[src/rtl/midi_pkg.sv]
// ============================================================================
// Package : midi_pkg
// Purpose : Shared MIDI definitions for the MIDI input path: status byte
//           constants, the receiver FSM state type, the queued message record
//           and a helper returning how many data bytes a status byte needs.
// Revision: 1.0 - initial release
// ============================================================================
`default_nettype none

package midi_pkg;

  // Channel voice status bytes (high nibble; low nibble is the channel)
  localparam logic [7:0] NOTE_OFF         = 8'h80;
  localparam logic [7:0] NOTE_ON          = 8'h90;
  localparam logic [7:0] POLY_PRESSURE    = 8'hA0;
  localparam logic [7:0] CONTROL_CHANGE   = 8'hB0;
  localparam logic [7:0] PROGRAM_CHANGE   = 8'hC0;
  localparam logic [7:0] CHANNEL_PRESSURE = 8'hD0;
  localparam logic [7:0] PITCH_BEND       = 8'hE0;

  // System common / exclusive
  localparam logic [7:0] SYSEX_START      = 8'hF0;
  localparam logic [7:0] TIME_CODE        = 8'hF1;
  localparam logic [7:0] SONG_POSITION    = 8'hF2;
  localparam logic [7:0] SONG_SELECT      = 8'hF3;
  localparam logic [7:0] TUNE_REQUEST     = 8'hF6;
  localparam logic [7:0] SYSEX_END        = 8'hF7;

  // Anything at or above this is a single-byte real-time message
  localparam logic [7:0] RT_MIN           = 8'hF8;

  // Message record: {len, status, data1, data2}
  localparam int MSG_W = 26;

  typedef struct packed {
    logic [1:0] len;
    logic [7:0] status;
    logic [7:0] d1;
    logic [7:0] d2;
  } midi_msg_t;

  typedef enum logic [1:0] {
    RX_IDLE  = 2'd0,
    RX_START = 2'd1,
    RX_DATA  = 2'd2,
    RX_STOP  = 2'd3
  } rx_state_e;

  // Data bytes that follow a status byte. Zero means the status either
  // stands alone or opens no message (SysEx, undefined, tune request).
  function automatic logic [1:0] data_bytes_needed(input logic [7:0] status);
    logic [1:0] n;
    n = 2'd0;
    if (status[7] && (status < SYSEX_START)) begin
      n = ((status[7:4] == 4'hC) || (status[7:4] == 4'hD)) ? 2'd1 : 2'd2;
    end else if ((status == TIME_CODE) || (status == SONG_SELECT)) begin
      n = 2'd1;
    end else if (status == SONG_POSITION) begin
      n = 2'd2;
    end
    return n;
  endfunction

endpackage

`default_nettype wire

[src/rtl/midi_uart_rx.sv]
// ============================================================================
// Module  : midi_uart_rx
// Purpose : Oversampled 8N1 serial receiver for the MIDI opto input.
//           Synchronises the raw line, detects the start edge, samples each
//           bit in its centre and reports the byte or a framing error.
// Ports   : i_clock        system clock
//           i_clr          asynchronous active-low reset
//           i_midi_data    raw serial line (idles high)
//           o_byte         last received byte, stable during o_byte_valid
//           o_byte_valid   one-cycle pulse: byte received with good stop bit
//           o_framing_err  one-cycle pulse: stop bit sampled low
//           o_busy_reading receiver is inside a frame
// Revision: 1.0 - initial release
// ============================================================================
`default_nettype none

module midi_uart_rx #(
  parameter int CLKS_PER_BIT = 1600,
  parameter int SYNC_STAGES  = 2
) (
  input  logic       i_clock,
  input  logic       i_clr,
  input  logic       i_midi_data,
  output logic [7:0] o_byte,
  output logic       o_byte_valid,
  output logic       o_framing_err,
  output logic       o_busy_reading
);
  import midi_pkg::*;

  localparam int CNT_W = $clog2(CLKS_PER_BIT);
  localparam logic [CNT_W-1:0] C_HALF = CNT_W'(CLKS_PER_BIT / 2 - 1);
  localparam logic [CNT_W-1:0] C_FULL = CNT_W'(CLKS_PER_BIT - 1);

  logic [SYNC_STAGES-1:0] r_sync;
  logic                   r_s_prev;
  rx_state_e              r_state;
  logic [CNT_W-1:0]       r_cnt;
  logic [2:0]             r_bit;
  logic [7:0]             r_shift;
  logic                   r_byte_valid;
  logic                   r_framing_err;

  logic                   w_s;
  rx_state_e              w_state_nxt;
  logic [CNT_W-1:0]       w_cnt_nxt;
  logic [2:0]             w_bit_nxt;
  logic [7:0]             w_shift_nxt;
  logic                   w_byte_valid_nxt;
  logic                   w_framing_err_nxt;

  assign w_s = r_sync[SYNC_STAGES-1];

  always_ff @(posedge i_clock or negedge i_clr) begin
    if (!i_clr) begin
      r_sync        <= '1;
      r_s_prev      <= 1'b1;
      r_state       <= RX_IDLE;
      r_cnt         <= '0;
      r_bit         <= '0;
      r_shift       <= '0;
      r_byte_valid  <= 1'b0;
      r_framing_err <= 1'b0;
    end else begin
      r_sync        <= {r_sync[SYNC_STAGES-2:0], i_midi_data};
      r_s_prev      <= w_s;
      r_state       <= w_state_nxt;
      r_cnt         <= w_cnt_nxt;
      r_bit         <= w_bit_nxt;
      r_shift       <= w_shift_nxt;
      r_byte_valid  <= w_byte_valid_nxt;
      r_framing_err <= w_framing_err_nxt;
    end
  end

  always_comb begin
    w_state_nxt       = r_state;
    w_cnt_nxt         = r_cnt;
    w_bit_nxt         = r_bit;
    w_shift_nxt       = r_shift;
    w_byte_valid_nxt  = 1'b0;
    w_framing_err_nxt = 1'b0;
    case (r_state)
      RX_IDLE: begin
        // Falling edge on the synchronised line: aim for the start bit centre
        if (r_s_prev && !w_s) begin
          w_state_nxt = RX_START;
          w_cnt_nxt   = C_HALF;
        end
      end
      RX_START: begin
        if (r_cnt == '0) begin
          if (!w_s) begin
            w_state_nxt = RX_DATA;
            w_bit_nxt   = 3'd0;
            w_cnt_nxt   = C_FULL;
          end else begin
            // Line already back high at mid start bit: treat as a glitch
            w_state_nxt = RX_IDLE;
          end
        end else begin
          w_cnt_nxt = r_cnt - 1'b1;
        end
      end
      RX_DATA: begin
        if (r_cnt == '0) begin
          w_shift_nxt = {w_s, r_shift[7:1]};
          w_cnt_nxt   = C_FULL;
          w_bit_nxt   = r_bit + 3'd1;
          if (r_bit == 3'd7) begin
            w_state_nxt = RX_STOP;
          end
        end else begin
          w_cnt_nxt = r_cnt - 1'b1;
        end
      end
      RX_STOP: begin
        if (r_cnt == '0) begin
          w_byte_valid_nxt  = w_s;
          w_framing_err_nxt = !w_s;
          w_state_nxt       = RX_IDLE;
        end else begin
          w_cnt_nxt = r_cnt - 1'b1;
        end
      end
      default: w_state_nxt = RX_IDLE;
    endcase
  end

  assign o_byte         = r_shift;
  assign o_byte_valid   = r_byte_valid;
  assign o_framing_err  = r_framing_err;
  assign o_busy_reading = (r_state != RX_IDLE);

endmodule

`default_nettype wire

[src/rtl/midi_rx_parser.sv]
// ============================================================================
// Module  : midi_rx_parser
// Purpose : MIDI input front end: serial receiver, message parser with
//           running status, real-time interleave, SysEx skip and channel
//           filter, followed by an output message FIFO.
// Ports   : i_clock        system clock
//           i_clr          asynchronous active-low reset
//           i_midi_data    raw serial MIDI line (idles high)
//           i_msg_ready    consumer accepts o_msg_data this cycle
//           o_msg_valid    FIFO non-empty; o_msg_data/o_msg_len valid
//           o_msg_data     {status, data1, data2}, unused bytes zero
//           o_msg_len      bytes in message (1..3)
//           o_busy_reading receiver inside a frame
//           o_framing_err  one-cycle pulse on a low stop bit
//           o_overflow     sticky: a message was dropped on a full FIFO
// Revision: 1.0 - initial release
// ============================================================================
`default_nettype none

module midi_rx_parser
  import midi_pkg::*;
#(
  parameter int          CLKS_PER_BIT = 1600,
  parameter int          SYNC_STAGES  = 2,
  parameter int          FIFO_DEPTH   = 4,
  parameter logic [15:0] CHANNEL_MASK = 16'hFFFF
) (
  input  logic        i_clock,
  input  logic        i_clr,
  input  logic        i_midi_data,
  input  logic        i_msg_ready,
  output logic        o_msg_valid,
  output logic [23:0] o_msg_data,
  output logic [1:0]  o_msg_len,
  output logic        o_busy_reading,
  output logic        o_framing_err,
  output logic        o_overflow
);

  localparam int PTR_W = $clog2(FIFO_DEPTH);
  localparam logic [PTR_W:0] C_FULL_LEVEL = (PTR_W + 1)'(FIFO_DEPTH);

  // ---------------------------------------------------------------- receiver
  logic [7:0] w_byte;
  logic       w_byte_valid;
  logic       w_framing_err;

  midi_uart_rx #(
    .CLKS_PER_BIT (CLKS_PER_BIT),
    .SYNC_STAGES  (SYNC_STAGES)
  ) u_uart_rx (
    .i_clock        (i_clock),
    .i_clr          (i_clr),
    .i_midi_data    (i_midi_data),
    .o_byte         (w_byte),
    .o_byte_valid   (w_byte_valid),
    .o_framing_err  (w_framing_err),
    .o_busy_reading (o_busy_reading)
  );

  assign o_framing_err = w_framing_err;

  // ------------------------------------------------------------------ parser
  logic [7:0] r_status;
  logic       r_have_status;   // a status is armed and accepts data
  logic [1:0] r_need;
  logic       r_have_d1;       // first of two data bytes captured
  logic [7:0] r_d1;
  logic       r_sysex;
  logic       r_push;
  midi_msg_t  r_push_msg;

  logic [7:0] w_status_nxt;
  logic       w_have_status_nxt;
  logic [1:0] w_need_nxt;
  logic       w_have_d1_nxt;
  logic [7:0] w_d1_nxt;
  logic       w_sysex_nxt;
  logic       w_push_nxt;
  midi_msg_t  w_push_msg_nxt;
  logic       w_chan_pass;

  // System common messages carry no channel and are never filtered
  assign w_chan_pass = (r_status >= SYSEX_START) || CHANNEL_MASK[r_status[3:0]];

  always_comb begin
    w_status_nxt      = r_status;
    w_have_status_nxt = r_have_status;
    w_need_nxt        = r_need;
    w_have_d1_nxt     = r_have_d1;
    w_d1_nxt          = r_d1;
    w_sysex_nxt       = r_sysex;
    w_push_nxt        = 1'b0;
    w_push_msg_nxt    = '0;
    if (w_framing_err) begin
      w_have_status_nxt = 1'b0;
      w_have_d1_nxt     = 1'b0;
      w_sysex_nxt       = 1'b0;
    end else if (w_byte_valid) begin
      if (w_byte >= RT_MIN) begin
        // Real-time bytes pass straight through without disturbing state
        w_push_nxt     = 1'b1;
        w_push_msg_nxt = '{len: 2'd1, status: w_byte, d1: 8'h00, d2: 8'h00};
      end else if (w_byte[7]) begin
        // Any non-real-time status restarts assembly; only statuses that
        // expect data stay armed, which clears running status for the rest.
        w_status_nxt      = w_byte;
        w_need_nxt        = data_bytes_needed(w_byte);
        w_have_status_nxt = (data_bytes_needed(w_byte) != 2'd0);
        w_have_d1_nxt     = 1'b0;
        w_sysex_nxt       = (w_byte == SYSEX_START);
        if (w_byte == TUNE_REQUEST) begin
          w_push_nxt     = 1'b1;
          w_push_msg_nxt = '{len: 2'd1, status: w_byte, d1: 8'h00, d2: 8'h00};
        end
      end else if (r_have_status && !r_sysex) begin
        if ((r_need == 2'd1) || r_have_d1) begin
          w_push_nxt         = w_chan_pass;
          w_push_msg_nxt.len = r_need + 2'd1;
          w_push_msg_nxt.status = r_status;
          w_push_msg_nxt.d1  = (r_need == 2'd1) ? w_byte : r_d1;
          w_push_msg_nxt.d2  = (r_need == 2'd1) ? 8'h00 : w_byte;
          w_have_d1_nxt      = 1'b0;
          // Running status survives only for channel voice messages
          if (r_status >= SYSEX_START) begin
            w_have_status_nxt = 1'b0;
          end
        end else begin
          w_d1_nxt      = w_byte;
          w_have_d1_nxt = 1'b1;
        end
      end
    end
  end

  always_ff @(posedge i_clock or negedge i_clr) begin
    if (!i_clr) begin
      r_status      <= '0;
      r_have_status <= 1'b0;
      r_need        <= '0;
      r_have_d1     <= 1'b0;
      r_d1          <= '0;
      r_sysex       <= 1'b0;
      r_push        <= 1'b0;
      r_push_msg    <= '0;
    end else begin
      r_status      <= w_status_nxt;
      r_have_status <= w_have_status_nxt;
      r_need        <= w_need_nxt;
      r_have_d1     <= w_have_d1_nxt;
      r_d1          <= w_d1_nxt;
      r_sysex       <= w_sysex_nxt;
      r_push        <= w_push_nxt;
      r_push_msg    <= w_push_msg_nxt;
    end
  end

  // -------------------------------------------------------------------- FIFO
  midi_msg_t        r_mem [FIFO_DEPTH];
  logic [PTR_W-1:0] r_wr_ptr;
  logic [PTR_W-1:0] r_rd_ptr;
  logic [PTR_W:0]   r_level;
  logic             r_overflow;

  logic             w_full;
  logic             w_pop;
  logic             w_wr;
  midi_msg_t        w_head;

  assign w_full = (r_level == C_FULL_LEVEL);
  assign w_pop  = o_msg_valid && i_msg_ready;
  // A pop in the same cycle frees a slot, so a push onto a full FIFO is kept
  assign w_wr   = r_push && (!w_full || w_pop);

  always_ff @(posedge i_clock) begin
    if (w_wr) begin
      r_mem[r_wr_ptr] <= r_push_msg;
    end
  end

  always_ff @(posedge i_clock or negedge i_clr) begin
    if (!i_clr) begin
      r_wr_ptr   <= '0;
      r_rd_ptr   <= '0;
      r_level    <= '0;
      r_overflow <= 1'b0;
    end else begin
      if (w_wr) begin
        r_wr_ptr <= r_wr_ptr + 1'b1;
      end
      if (w_pop) begin
        r_rd_ptr <= r_rd_ptr + 1'b1;
      end
      if (w_wr && !w_pop) begin
        r_level <= r_level + 1'b1;
      end else if (!w_wr && w_pop) begin
        r_level <= r_level - 1'b1;
      end
      if (r_push && w_full && !w_pop) begin
        r_overflow <= 1'b1;
      end
    end
  end

  assign w_head      = r_mem[r_rd_ptr];
  assign o_msg_valid = (r_level != '0);
  assign o_msg_data  = o_msg_valid ? {w_head.status, w_head.d1, w_head.d2} : 24'h0;
  assign o_msg_len   = o_msg_valid ? w_head.len : 2'd0;
  assign o_overflow  = r_overflow;

endmodule

`default_nettype wire

[config.mk]
export PLATFORM = asap7
export DESIGN_NAME = midi_rx_parser
export DESIGN_NICKNAME = d
export VERILOG_FILES = /design/src/rtl/midi_pkg.sv /design/src/rtl/midi_uart_rx.sv /design/src/rtl/midi_rx_parser.sv
export SDC_FILE = /design/constraint.sdc
export NUM_CORES = 1
export LEC_CHECK = 0
export ABC_CLOCK_PERIOD_IN_PS = 275
export BUFFER_PORTS_ARGS = -buffer_cell BUFx4_ASAP7_75t_R
export CAP_MARGIN = 20
export CORE_ASPECT_RATIO = 1.4
export CORE_MARGIN = 1
export CORE_UTILIZATION = 45
export CORNER = BC
export CTS_CLUSTER_DIAMETER = 20
export DETAILED_ROUTE_END_ITERATION = 8
export GPL_ROUTABILITY_DRIVEN = 0
export MAX_ROUTING_LAYER = M5
export SLEW_MARGIN = 20
export SYNTH_ARGS = -nofsm -noshare
export SYNTH_HDL_FRONTEND = slang
export SYNTH_HIERARCHICAL = 1
export SYNTH_MINIMUM_KEEP_SIZE = 0
export SYNTH_SLANG_ARGS = --single-unit
[constraint.sdc]
# times in ps, capacitances in fF
create_clock -name i_clock -period 275 [get_ports i_clock]
set_input_delay 13.75 -clock i_clock [delete_from_list [all_inputs] [get_ports i_clock]]
set_output_delay 13.75 -clock i_clock [all_outputs]
set_load 10 [all_outputs]
# Word level (Yosys, flattened, before mapping)
# Memories as Yosys holds them, arrays and structs flattened.
# Cells that the tools add are included.
[totals] ff_bits=84 mem_bits_rw=104 rom_bits=16 input_bits=4 word_cells=171 memories=2
[classes] add_sub_neg=7 order_cmp=4 eq_ne=22 n_mux=69 n_bitwise=4 n_reduce_logical=40
[mem_list] memory="r_mem" depth=4 word_bits=26 rd=1 rd_clocked_by_memory_dff=0 write_ports=1 line_no="midi_rx_parser.sv:159" rtl="midi_msg_t r_mem [FIFO_DEPTH];"
[mem_list] memory="(no name shown)" depth=16 word_bits=1 rd=1 rd_clocked_by_memory_dff=0 write_ports=0 line_no="midi_rx_parser.sv:84" rtl="assign w_chan_pass = (r_status >= SYSEX_START) || CHANNEL_MASK[r_status[3:0]];"
[op_table] op="26-bit two-way mux" n=6
[op_table] op="11-bit two-way mux" n=5
[op_table] op="11-bit case mux with 4 select lines" n=1
[op_table] op="8-bit == test (second input constant)" n=5
[op_table] op="1-bit two-way mux" n=31
[op_table] op="2-bit two-way mux" n=15
[op_table] op="25-bit two-way mux" n=1
[op_table] op="24-bit two-way mux" n=1
[op_table] op="8-bit >= comparator (second input constant)" n=2
[op_table] op="3-bit two-way mux" n=5
[op_table] op="7-bit two-way mux" n=2
[op_table] op="2-bit by 1-bit != test with 1-bit output (second input constant)" n=6
[op_table] op="2-bit nonzero test" n=6
[op_table] op="3-bit nonzero test" n=4
[op_table] op="11-bit zero test" n=1
[op_table] op="11-bit by 1-bit subtractor with 11-bit output (second input constant)" n=1
[op_table] op="5-bit AND reduction" n=2
[op_table] op="1-bit logical AND" n=9
[op_table] op="3-bit AND reduction" n=3
[op_table] op="4-bit == test (second input constant)" n=2
[op_table] op="8-bit less-than comparator (second input constant)" n=1
[op_table] op="2-bit case mux with 4 select lines" n=1
[op_table] op="4-bit AND reduction" n=2
[op_table] op="2-bit by 1-bit adder with 2-bit output (second input constant)" n=3
[op_table] op="other kinds (15)" n=31

# Logic depth before layout (Yosys ltp)
# Gate-level depths: netlist of run 1.
[depth] ltp_word=13 depth_mapped=9

# Hierarchy
# The synthesis of run 1 kept the hierarchy.
[modules_own_cells] mod="midi_rx_parser" instances=1 cells_per_inst=753 area_each_um2=105.865
[modules_own_cells] mod="midi_uart_rx" instances=1 cells_per_inst=163 area_each_um2=23.824

# Worst setup path before layout of run 1
# No wires, ideal clock.
[synth_path] path_type="reg2reg" from="register r_level[0]" to="register r_level[1]" setup_ps=15.3 arrival_ps=202.1 t_required_ps=259.7 path_slack_ps=57.6 stages_incl_launch_ff=8 period_less_slack_ps=217.4 path_cell_list="DFFASRHQNx1 BUFx3 AND2x2 NAND2x1 AO21x1 FAx1 AO221x1 AOI22x1"
[synth_between] elab_chain_len=7
[synth_rtl] item="from (decl)" line_no="midi_rx_parser.sv:162" rtl="logic [PTR_W:0] r_level;"
[synth_rtl] item="from (signal assigned)" line_no="midi_rx_parser.sv:195" rtl="r_level <= r_level + 1'b1;"
[synth_rtl] item="from (signal assigned)" line_no="midi_rx_parser.sv:197" rtl="r_level <= r_level - 1'b1;"
[synth_rtl] item="parallel branches: the longest is 7 deep, another holds 3-bit by 1-bit subtractor with 3-bit output"
# Several ways; the timed one is not identified. The select of a mux whose other input is x is not followed.
# A chain may end at the register's enable or synchronous reset.

# Final worst setup path of run 1
[layout_path] from="register r_level[2]" to="output port o_msg_data[9]"
[layout_between] elab_chain_len=2
[layout_rtl] item="3-bit nonzero test" line_no="midi_rx_parser.sv:206" rtl="assign o_msg_valid = (r_level != '0);"
[layout_rtl] item="24-bit two-way mux" line_no="midi_rx_parser.sv:207" rtl="assign o_msg_data = o_msg_valid ? {w_head.status, w_head.d1, w_head.d2} : 24'h0;"
[layout_rtl] item="to (decl)" line_no="midi_rx_parser.sv:33" rtl="output logic [23:0] o_msg_data,"
# No other way between the ends.

==> results.toml, run 1 <==
[outcome]
status = "finished clean"

[setup_path]
worst-setup-path-type = "reg -> out"
worstPathMaxFanout = 27
worstPathArrival_ps = 240
regToRegEndpoint = "r_mem[0][11]"
crit_chain = "NAND2x1 -> BUFx3 -> OA21x2 -> BUFx4"
cp.depth = 4
crit_buf_inv = 2
r2r_setup_slack_ps = 47
cp.required_ps = 261
crit_family = "flip-flops"
rr_worst_depth = 5
cp-start-kind = "flip-flop"
max_stage_delay_ps = 61
crit_path_end_kind = "output port"
timing.rr.start = "r_push"
critPathSlowestCell = "DFFASRHQNx1"

[cts]
clock_sinks = 178
h-tree-depth = 4
cts_root_buffer = "BUFx4"
cts_tree = "built"
clock_latency_ps = 64
clk_pin_slew_ps = 13
cts_buffer_depth = 2
cts_buffers = 17

[place]
dp_slack_ps = 53.13
numPortBuffers = 31
hpwlAfterDp_um = 1616

[power]
pwr-share-comb_pct = 45.4
p_seq_share_pct = 29.5
intPower_mw = 1.941
switchingPower_mw = 1.278
switching_share_pct = 39.70
clkPwrFrac_pct = 25.1
pwr_density_cell_mw_per_mm2 = 22640
ir_worst_vdd_mv = 12.12
p_leak_nw = 85.90

[sta]
tightest_slew_ps = 161.8
slew-limit-headroom_pct = 49.43
fin_tns_setup_ps = 0
rsz0062_at_grt = "false"
skew_ps = 4.738
holdWs_ps = 6.160
min_period_over_period_pct = 92.09
slew_violations = 0
finalHoldViolations = 0
min_period_ps = 253.2
fin_ws_ps = 21.75
setup_viol = 0
fmax_mhz = 3949

[global_routing]
grt-ovfl-total = 0
grt_usage_pct = 10.93
grt_max_degree = 75
grt_pass1_vias = 7573
grt_pass1_wl_um = 3858

[detailed_routing]
dr.pass1.iters = 4
ant_nets = 0
drtIter0Drc = 132
route.detailed.drc = 0
vias = 8160
avgViaCountPerCell = 6.957
wl_per_cell_um = 2.050
drt-total-wl_um = 2405

[yosys]
netlist.area_leader.share_pct = 23.97
syn_inst = 916
synthDistinctLibCells = 49
synth.area.top_cells = "DFFASRHQNx1, DFFHQNx1, AOI21x1"
yosysTopAreaCell = "DFFASRHQNx1"
synth_warnings = 33
avgSynthCellArea_um2 = 0.1416
synth-seq-cells = 178
synth_seq_area_share_pct = 45.55
synth.cell_area_um2 = 129.7
synth_flop_cell = "DFFHQNx1"
async_flop_share_pct = 46.07
synthTopCellsByCount = "AOI21x1, INVx1, DFFHQNx1"

[finish]
final_nets = 1017
n_antenna_cell = 0
syn_to_final_growth_pct = 9.612
drive_above_1_share_pct = 27.51
final_core_util_pct = 49.72

[floorplanning]
std_cell_rows = 74
dieArea_um2 = 361.0
io_pins = 34
fp.dieH_um = 22.09
die_x_um = 16.35
coreArea_um2 = 285.9
initial_utilization_pct = 45.36

[flow_run]
cap_violations = 0

[min_path]
holdCritPathClass = "in -> async"
-- cells in the final DEF (no fill, tap or decap), types with 5 or more instances in the layout --
| master | count |
|---|---|
| TIEHIx1 | 82 |
| AO21x1 | 39 |
| OR3x1 | 6 |
| OR2x2 | 6 |
| OAI21x1 | 7 |
| INVx2 | 5 |
| DFFHQNx1 | 96 |
| BUFx4 | 32 |
| OA211x2 | 65 |
| BUFx2 | 15 |
| OA21x2 | 68 |
| BUFx3 | 19 |
| BUFx10 | 16 |
| BUFx6f | 7 |
| DFFASRHQNx1 | 82 |
| NOR2x1 | 12 |
| INVx1 | 103 |
| AOI21x1 | 104 |
| NAND2x1 | 80 |
| AND4x1 | 11 |
| AND4x2 | 6 |
| AND3x1 | 89 |
| AND2x2 | 11 |
-- sequential cells by signal, summed over array words and instances (netlist names), 2 cells and up --
| name | count |
|---|---|
| r_rd_ptr | 2 |
| r_need | 2 |
| u_uart_rx/r_state | 2 |
| u_uart_rx/r_sync | 2 |
| u_uart_rx/o_byte | 8 |
| r_d1 | 7 |
| r_level | 3 |
| u_uart_rx/r_bit | 3 |
| r_push_msg | 24 |
| r_status | 8 |
| r_mem | 96 |
| r_wr_ptr | 2 |
| u_uart_rx/r_cnt | 11 |
-- through the flow --
stage	area (um^2)	instances	total power [mW]
2_1_floorplan	133.2	997	2.151
3_3_place_gp	136.1	1127	2.431
3_5_place_dp	136.1	1127	2.434
4_1_cts	142.1	1173	3.247
5_1_grt	142.2	1173	3.318
6_report	142.2	1173	3.219
-- timing repair --
action,4_1_cts,5_1_grt
hold buffers,12,0
hold endpoints to repair,50,0
setup buffers,2,0
gates resized for setup,0,1
endpoints found under the setup margin,7,24
cloned,0,0
-- tightest hold or removal path, cell delays in order --
cell,delay (ps)
BUFx2,10
BUFx2,12
BUFx2,11
BUFx4,18
BUFx3,25
-- layout make-up --
cell class / count / area [um^2]
timing repair buffer: 69 / 6.721
inverter: 104 / 4.564
sequential: 178 / 59.08
tie: 84 / 3.674
tap: 148 / 4.316
clock inverter: 9 / 0.6269
fill: 1464 / 143.8
multi-input combinational: 558 / 58.89
clock buffer: 23 / 4.287
-- layer usage --
| layer | GRT usage [%] | vias up | routed length (um) |
|---|---|---|---|
| M1 | - | 3244 | - |
| M2 | 17.70 | 4634 | 919 |
| M3 | 18.81 | 250 | 1335 |
| M4 | 1.775 | 32 | 103 |
| M5 | 2.271 | 0 | 47 |
| M6 | - | 0 | 0 |
| M7 | - | - | 0 |
-- cell families (layout without fill, tap and decap cells) --
kind of cell	Yosys count	after routing	share of synthesized area, %
XOR/XNOR	6	6	0.7420
buffers and inverters	177	205	8.938
adder cells (fa/ha/maj)	1	1	0.1574
other	3	84	0.1012
AND/OR/NAND/NOR	246	246	18.19
AO/OA/AOI/OAI	305	305	26.32
flip-flops	178	178	45.55
-- how the worst max path moves through the flow --
| stage | startpoint | end | slack, ps |
|---|---|---|---|
| after CTS | r_rd_ptr[1] | o_msg_data[5] | 0.6 |
| after global routing | r_level[2] | o_msg_data[9] | 13 |
| after floorplan | r_level[0] | r_level[1] | 58 |
| after global placement | r_push | r_mem[3][5] | 56 |
| final | r_level[2] | o_msg_data[9] | 22 |
| after detailed placement | r_push | r_mem[0][8] | 53 |
-- power by group through the flow --
stage	combinational (mW)	sequential, mW	clock, mW
2_1_floorplan	1.19	0.958	0
3_3_place_gp	1.45	0.983	0
3_5_place_dp	1.45	0.985	0
4_1_cts	1.48	0.949	0.822
5_1_grt	1.52	0.952	0.850
6_report	1.46	0.949	0.809
(Power assumes the default switching activity.)
==> inputs of run 2 (changes only) <==
--- a/config.mk
+++ b/config.mk
@@ -16,6 +16,7 @@
 export DETAILED_ROUTE_END_ITERATION = 8
 export GPL_ROUTABILITY_DRIVEN = 0
 export MAX_ROUTING_LAYER = M5
+export PLACE_DENSITY_LB_ADDON = 0.15
 export SLEW_MARGIN = 20
 export SYNTH_ARGS = -nofsm -noshare
 export SYNTH_HDL_FRONTEND = slang
==> run 2 against run 1 <==
- non-clock buffer count rose by 2
- cell area increased by 0.55%
- die area did not move
- hold slack worse by 4.0 ps
- via count is 0.59% higher
- highest routed layer unchanged
- maximum frequency decreased by 2.6%
- cell count rose by 0.17%
- register-to-register slack improved by 2 ps
- critical path type unchanged
- routed wire length grew 0.50%
- setup slack lost 6.8 ps
- clock power up 12%
==> results.toml, run 2 (synthesized netlist as in run 1, its figures left out) <==
[sta]
rsz0062_at_grt = "false"
fin_ws_ps = 14.92
slew_violations = 0
fin_tns_setup_ps = 0
finalHoldViolations = 0
skew_ps = 4.453
min_period_over_period_pct = 94.58
min_period_ps = 260.1
fmax_mhz = 3845
setup_viol = 0
tightest_slew_ps = 189.6
slew-limit-headroom_pct = 40.76

[floorplanning]
die_x_um = 16.35
fp.dieH_um = 22.09
coreArea_um2 = 285.9
dieArea_um2 = 361.0
initial_utilization_pct = 45.36
io_pins = 34
std_cell_rows = 74

[detailed_routing]
dr.pass1.iters = 4
route.detailed.drc = 0
wl_m2_um = 902
wl_m4_um = 118
wl_per_cell_um = 2.057
top_layer_used = "M5"
avgViaCountPerCell = 6.986
ant_nets = 0
drt-total-wl_um = 2417
m3RoutedLength_um = 1353
vias = 8208
drtIter0Drc = 109

[global_routing]
grt_pass1_wl_um = 3891
grt_usage_pct = 11.04
grt_pass1_vias = 7508
grt_max_degree = 55
grt-ovfl-total = 0

[finish]
largest_reg_flops = 96
regMostFlops = "r_mem"
most-common-layout-cells = "AOI21x1, INVx1, DFFHQNx1, AND3x1"
fin_cells = 1175
syn_to_final_growth_pct = 10.22
n_antenna_cell = 0
top_regs = "r_mem: 96 flops, r_push_msg: 24 flops, u_uart_rx/r_cnt: 11 flops"
drive_above_1_share_pct = 27.65
final_nets = 1019
n_fill_cell = 1520
mostFrequentLayoutCell = "AOI21x1"

[place]
dp_slack_ps = 42.89
hpwlAfterDp_um = 1610
numPortBuffers = 31
place_inst = 1126

[power]
power_mw = 3.326
pwr_density_cell_mw_per_mm2 = 23270
p_leak_nw = 86.55
ir_worst_vdd_mv = 9.974

[setup_path]
cp-start-kind = "flip-flop"
worst-setup-path-type = "reg -> out"
crit_path_end_kind = "output port"
cp.required_ps = 261
worstPathArrival_ps = 246
worstPathMaxFanout = 27

[min_path]
holdCritPathClass = "in -> async"

[cts]
h-tree-depth = 4
cts_buffers = 17
clock_sinks = 178
clock_latency_ps = 65
cts_root_buffer = "BUFx4"
cts_buffer_depth = 2
cts_tree = "built"
clk_pin_slew_ps = 14

[flow_run]
cap_violations = 0

[outcome]
status = "finished clean"
-- run 2: changes by cell type in the layout (fill, tap and decap cells not counted), sizes merged --
cell  previous run  this run
BUF             92        96
INV            113       111
-- run 2: through the flow --
| step | util (%) | hold slack, ps | area, um^2 |
|---|---|---|---|
| 2_1_floorplan | - | -12.04 | 133.2 |
| 3_3_place_gp | 47.54 | 20.18 | 135.9 |
| 3_5_place_dp | 47.54 | 20.26 | 135.9 |
| 4_1_cts | 49.93 | 1.776 | 142.8 |
| 5_1_grt | 49.99 | 1.237 | 142.9 |
| 6_report | 49.99 | 2.179 | 142.9 |
-- run 2: path summary, 6_finish.rpt --
check / start / end / slack, ps / cells past startpoint
setup / recovery: r_level[0] / o_msg_data[5] / 15 / 5
hold / removal: i_clr / u_uart_rx/r_s_prev / 2 / 5
setup reg to reg: r_level[0] / r_level[1] / 49 / 6
hold reg to reg: u_uart_rx/r_sync[0] / u_uart_rx/r_sync[1] / 32 / 1
max in group asynchronous: i_clr / u_uart_rx/o_byte[7] / 197 / 5
min in group i_clock: i_midi_data / u_uart_rx/r_sync[0] / 13 / 6
-- run 2: layout make-up --
type	instances	area, um^2	share of cell area [%]
well taps	148	4.316	3.019
repair buffers	71	6.794	4.753
clock inverters	7	0.5395	0.3774
clock buffers	25	5.088	3.560
flip-flops and latches	178	59.08	41.33
tie cells	84	3.674	2.570
inverters	104	4.564	3.193
multi-input cells	558	58.89	41.20
-- run 2: power breakdown --
part           switching (mW)  internal [mW]  total, mW
logic                   0.849          0.612       1.46
registers              0.0712          0.889      0.960
clock network           0.374          0.530      0.904
-- run 2: repair_timing --
action / CTS / global route
pin swaps: 0 / 0
endpoints found under the setup margin: 11 / 5
gates resized for setup: 2 / 0
setup buffers: 2 / 2
endpoints found under the hold margin: 64 / 0
hold buffers: 13 / 0
-- run 2: routing by layer --
metal,GRT usage (%),vias up
M7,-,-
M6,-,0
M5,2.294,0
M4,1.588,30
M3,19.19,274
M2,17.85,4656
M1,-,3248
-- run 2: critical path: stages (launching register included) --
cell         delay, ps
DFFASRHQNx1         55
AND2x2              27
NAND2x1             12
BUFx4f              28
OA21x2              23
BUFx4               25
==> inputs of run 3 (changes only) <==
--- a/config.mk
+++ b/config.mk
@@ -8,9 +8,11 @@
 export ABC_CLOCK_PERIOD_IN_PS = 275
 export BUFFER_PORTS_ARGS = -buffer_cell BUFx4_ASAP7_75t_R
 export CAP_MARGIN = 20
+export CELL_PAD_IN_SITES_DETAIL_PLACEMENT = 0
+export CELL_PAD_IN_SITES_GLOBAL_PLACEMENT = 2
 export CORE_ASPECT_RATIO = 1.4
 export CORE_MARGIN = 1
-export CORE_UTILIZATION = 45
+export CORE_UTILIZATION = 43
 export CORNER = BC
 export CTS_CLUSTER_DIAMETER = 20
 export DETAILED_ROUTE_END_ITERATION = 8
==> run 3 against run 2 <==
- via count decreased by 0.87%
- utilization decreased by 1.6 points
- routed wire length increased by 2.6%
- critical path depth unchanged
- setup slack got worse by 5.7 ps
- register-to-register slack got worse by 5 ps
- total power decreased by 0.66%
- highest routed layer unchanged
==> results.toml, run 3 (synthesized netlist as in run 1, its figures left out) <==
[flow_run]
cap_violations = 0

[floorplanning]
fp.dieH_um = 22.55
initial_utilization_pct = 43.76
die_x_um = 16.68
coreArea_um2 = 296.3
std_cell_rows = 75
io_pins = 34
dieArea_um2 = 376.0

[detailed_routing]
ant_nets = 0
vias = 8137
avgViaCountPerCell = 6.907
drtIter0Drc = 136
drt-total-wl_um = 2481
dr.pass1.iters = 4
route.detailed.drc = 0
wl_per_cell_um = 2.106

[place]
numPortBuffers = 31
hpwlAfterDp_um = 1664
postPlaceCellArea_um2 = 135.8
dp_slack_ps = 42.66

[global_routing]
grt_use_m2_pct = 17.36
grt_max_degree = 67
grt_pass1_vias = 7538
grt_busiest_layer = "M3"
grt_pass1_wl_um = 3938
use_m3_pct = 18.73
grt_usage_pct = 10.73
grt-ovfl-total = 0
gr-usage-m4_pct = 1.355

[sta]
min_period_over_period_pct = 96.63
finalHoldViolations = 0
skew_ps = 4.167
min_period_ps = 265.7
slew_violations = 0
setup_viol = 0
fmax_mhz = 3763
slew-limit-headroom_pct = 63.90
fin_ws_ps = 9.255
tightest_slew_ps = 115.5

[min_path]
holdPathEnd = "r_level[0]"
hp-start = "i_msg_ready"
holdCritPathClass = "in -> reg"
whs_path_depth = 5

[power]
ir_worst_vdd_mv = 10.05
pwr_density_cell_mw_per_mm2 = 23030
p_leak_nw = 86.88

[cts]
clk_pin_slew_ps = 13
clock_latency_ps = 64
clock_sinks = 178
cts_tree = "built"
cts_buffer_depth = 2
h-tree-depth = 4
cts_buffers = 17
cts_root_buffer = "BUFx4"

[finish]
final_nets = 1020
n_antenna_cell = 0
fin_area_um2 = 143.5
mostFrequentLayoutCell = "AOI21x1"
seq_area_um2 = 59.08
largest_reg_flops = 96
drive_above_1_share_pct = 27.72
most-common-layout-cells = "AOI21x1, INVx1, DFFHQNx1, AND3x1"
regMostFlops = "r_mem"
n_fill_cell = 1616
syn_to_final_growth_pct = 10.62
multi_input_area_um2 = 58.89
top_regs = "r_mem: 96 flops, r_push_msg: 24 flops, u_uart_rx/r_cnt: 11 flops"

[setup_path]
cp.required_ps = 261
worstPathMaxFanout = 27
rr_worst_depth = 4
worstPathArrival_ps = 252
cp-start-kind = "flip-flop"
crit_path_end_kind = "output port"
regToRegEndpoint = "r_mem[2][11]"
timing.rr.start = "r_level[2]"
worst-setup-path-type = "reg -> out"
r2r_setup_slack_ps = 45

[outcome]
status = "finished clean"
==> run 3: report_power, final <==
part | leakage, nW | switching [mW] | total, mW | internal, mW
clock | 5.15 | 0.364 | 0.893 | 0.528
combinational | 61.2 | 0.843 | 1.45 | 0.607
sequential | 20.5 | 0.0714 | 0.961 | 0.889
==> run 3: cell type report <==
type	instances	share of cell area, %
repair buffers	72	5.081
inverters	104	3.181
clock inverters	5	0.2846
tie cells	84	2.561
multi-input cells	558	41.05
well taps	150	3.049
flip-flops and latches	178	41.18
clock buffers	27	3.618
==> run 3: repair_timing <==
action | CTS | global route
hold buffers | 13 | 0
gates resized for setup | 0 | 2
endpoints found under the setup margin | 0 | 24
endpoints found under the hold margin | 74 | 0
setup buffers | 0 | 4
==> run 3: worst max-delay path by stage <==
stage	from	to	slack, ps	cells past startpoint
final	r_level[1]	o_msg_data[8]	9	5
after global routing	r_level[1]	o_msg_data[12]	-0.2	5
after CTS	r_level[1]	o_msg_data[5]	2	5
after detailed placement	r_level[1]	r_level[1]	43	6
after global placement	r_level[1]	r_level[1]	45	6
after floorplan	r_level[0]	r_level[1]	58	7
==> run 3: per-stage QoR <==
step	std cells	hold slack (ps)	utilization, %	total power [mW]	setup TNS, ps
final	1178	4.549	48.41	3.304	0
after global routing	1178	1.703	48.41	3.401	-0.2321
after CTS	1172	1.288	48.04	3.310	0
after detailed placement	1127	20.19	45.84	2.423	0
after global placement	1127	20.06	45.84	2.421	0
after floorplan	997	-12.04	-	2.151	0
==> run 3: worst max-delay path: stages, from the launching register on <==
cell and delay (ps):
DFFASRHQNx1 57, AND2x2 26, NAND2x1 11, BUFx4f 25, OA21x2 25, BUFx4 25
==> run 3: layer usage <==
layer	up-vias	wire, um
M2	4651	964
M4	31	86
M7	-	0
M3	205	1384
M6	0	0
M1	3250	-
M5	0	44
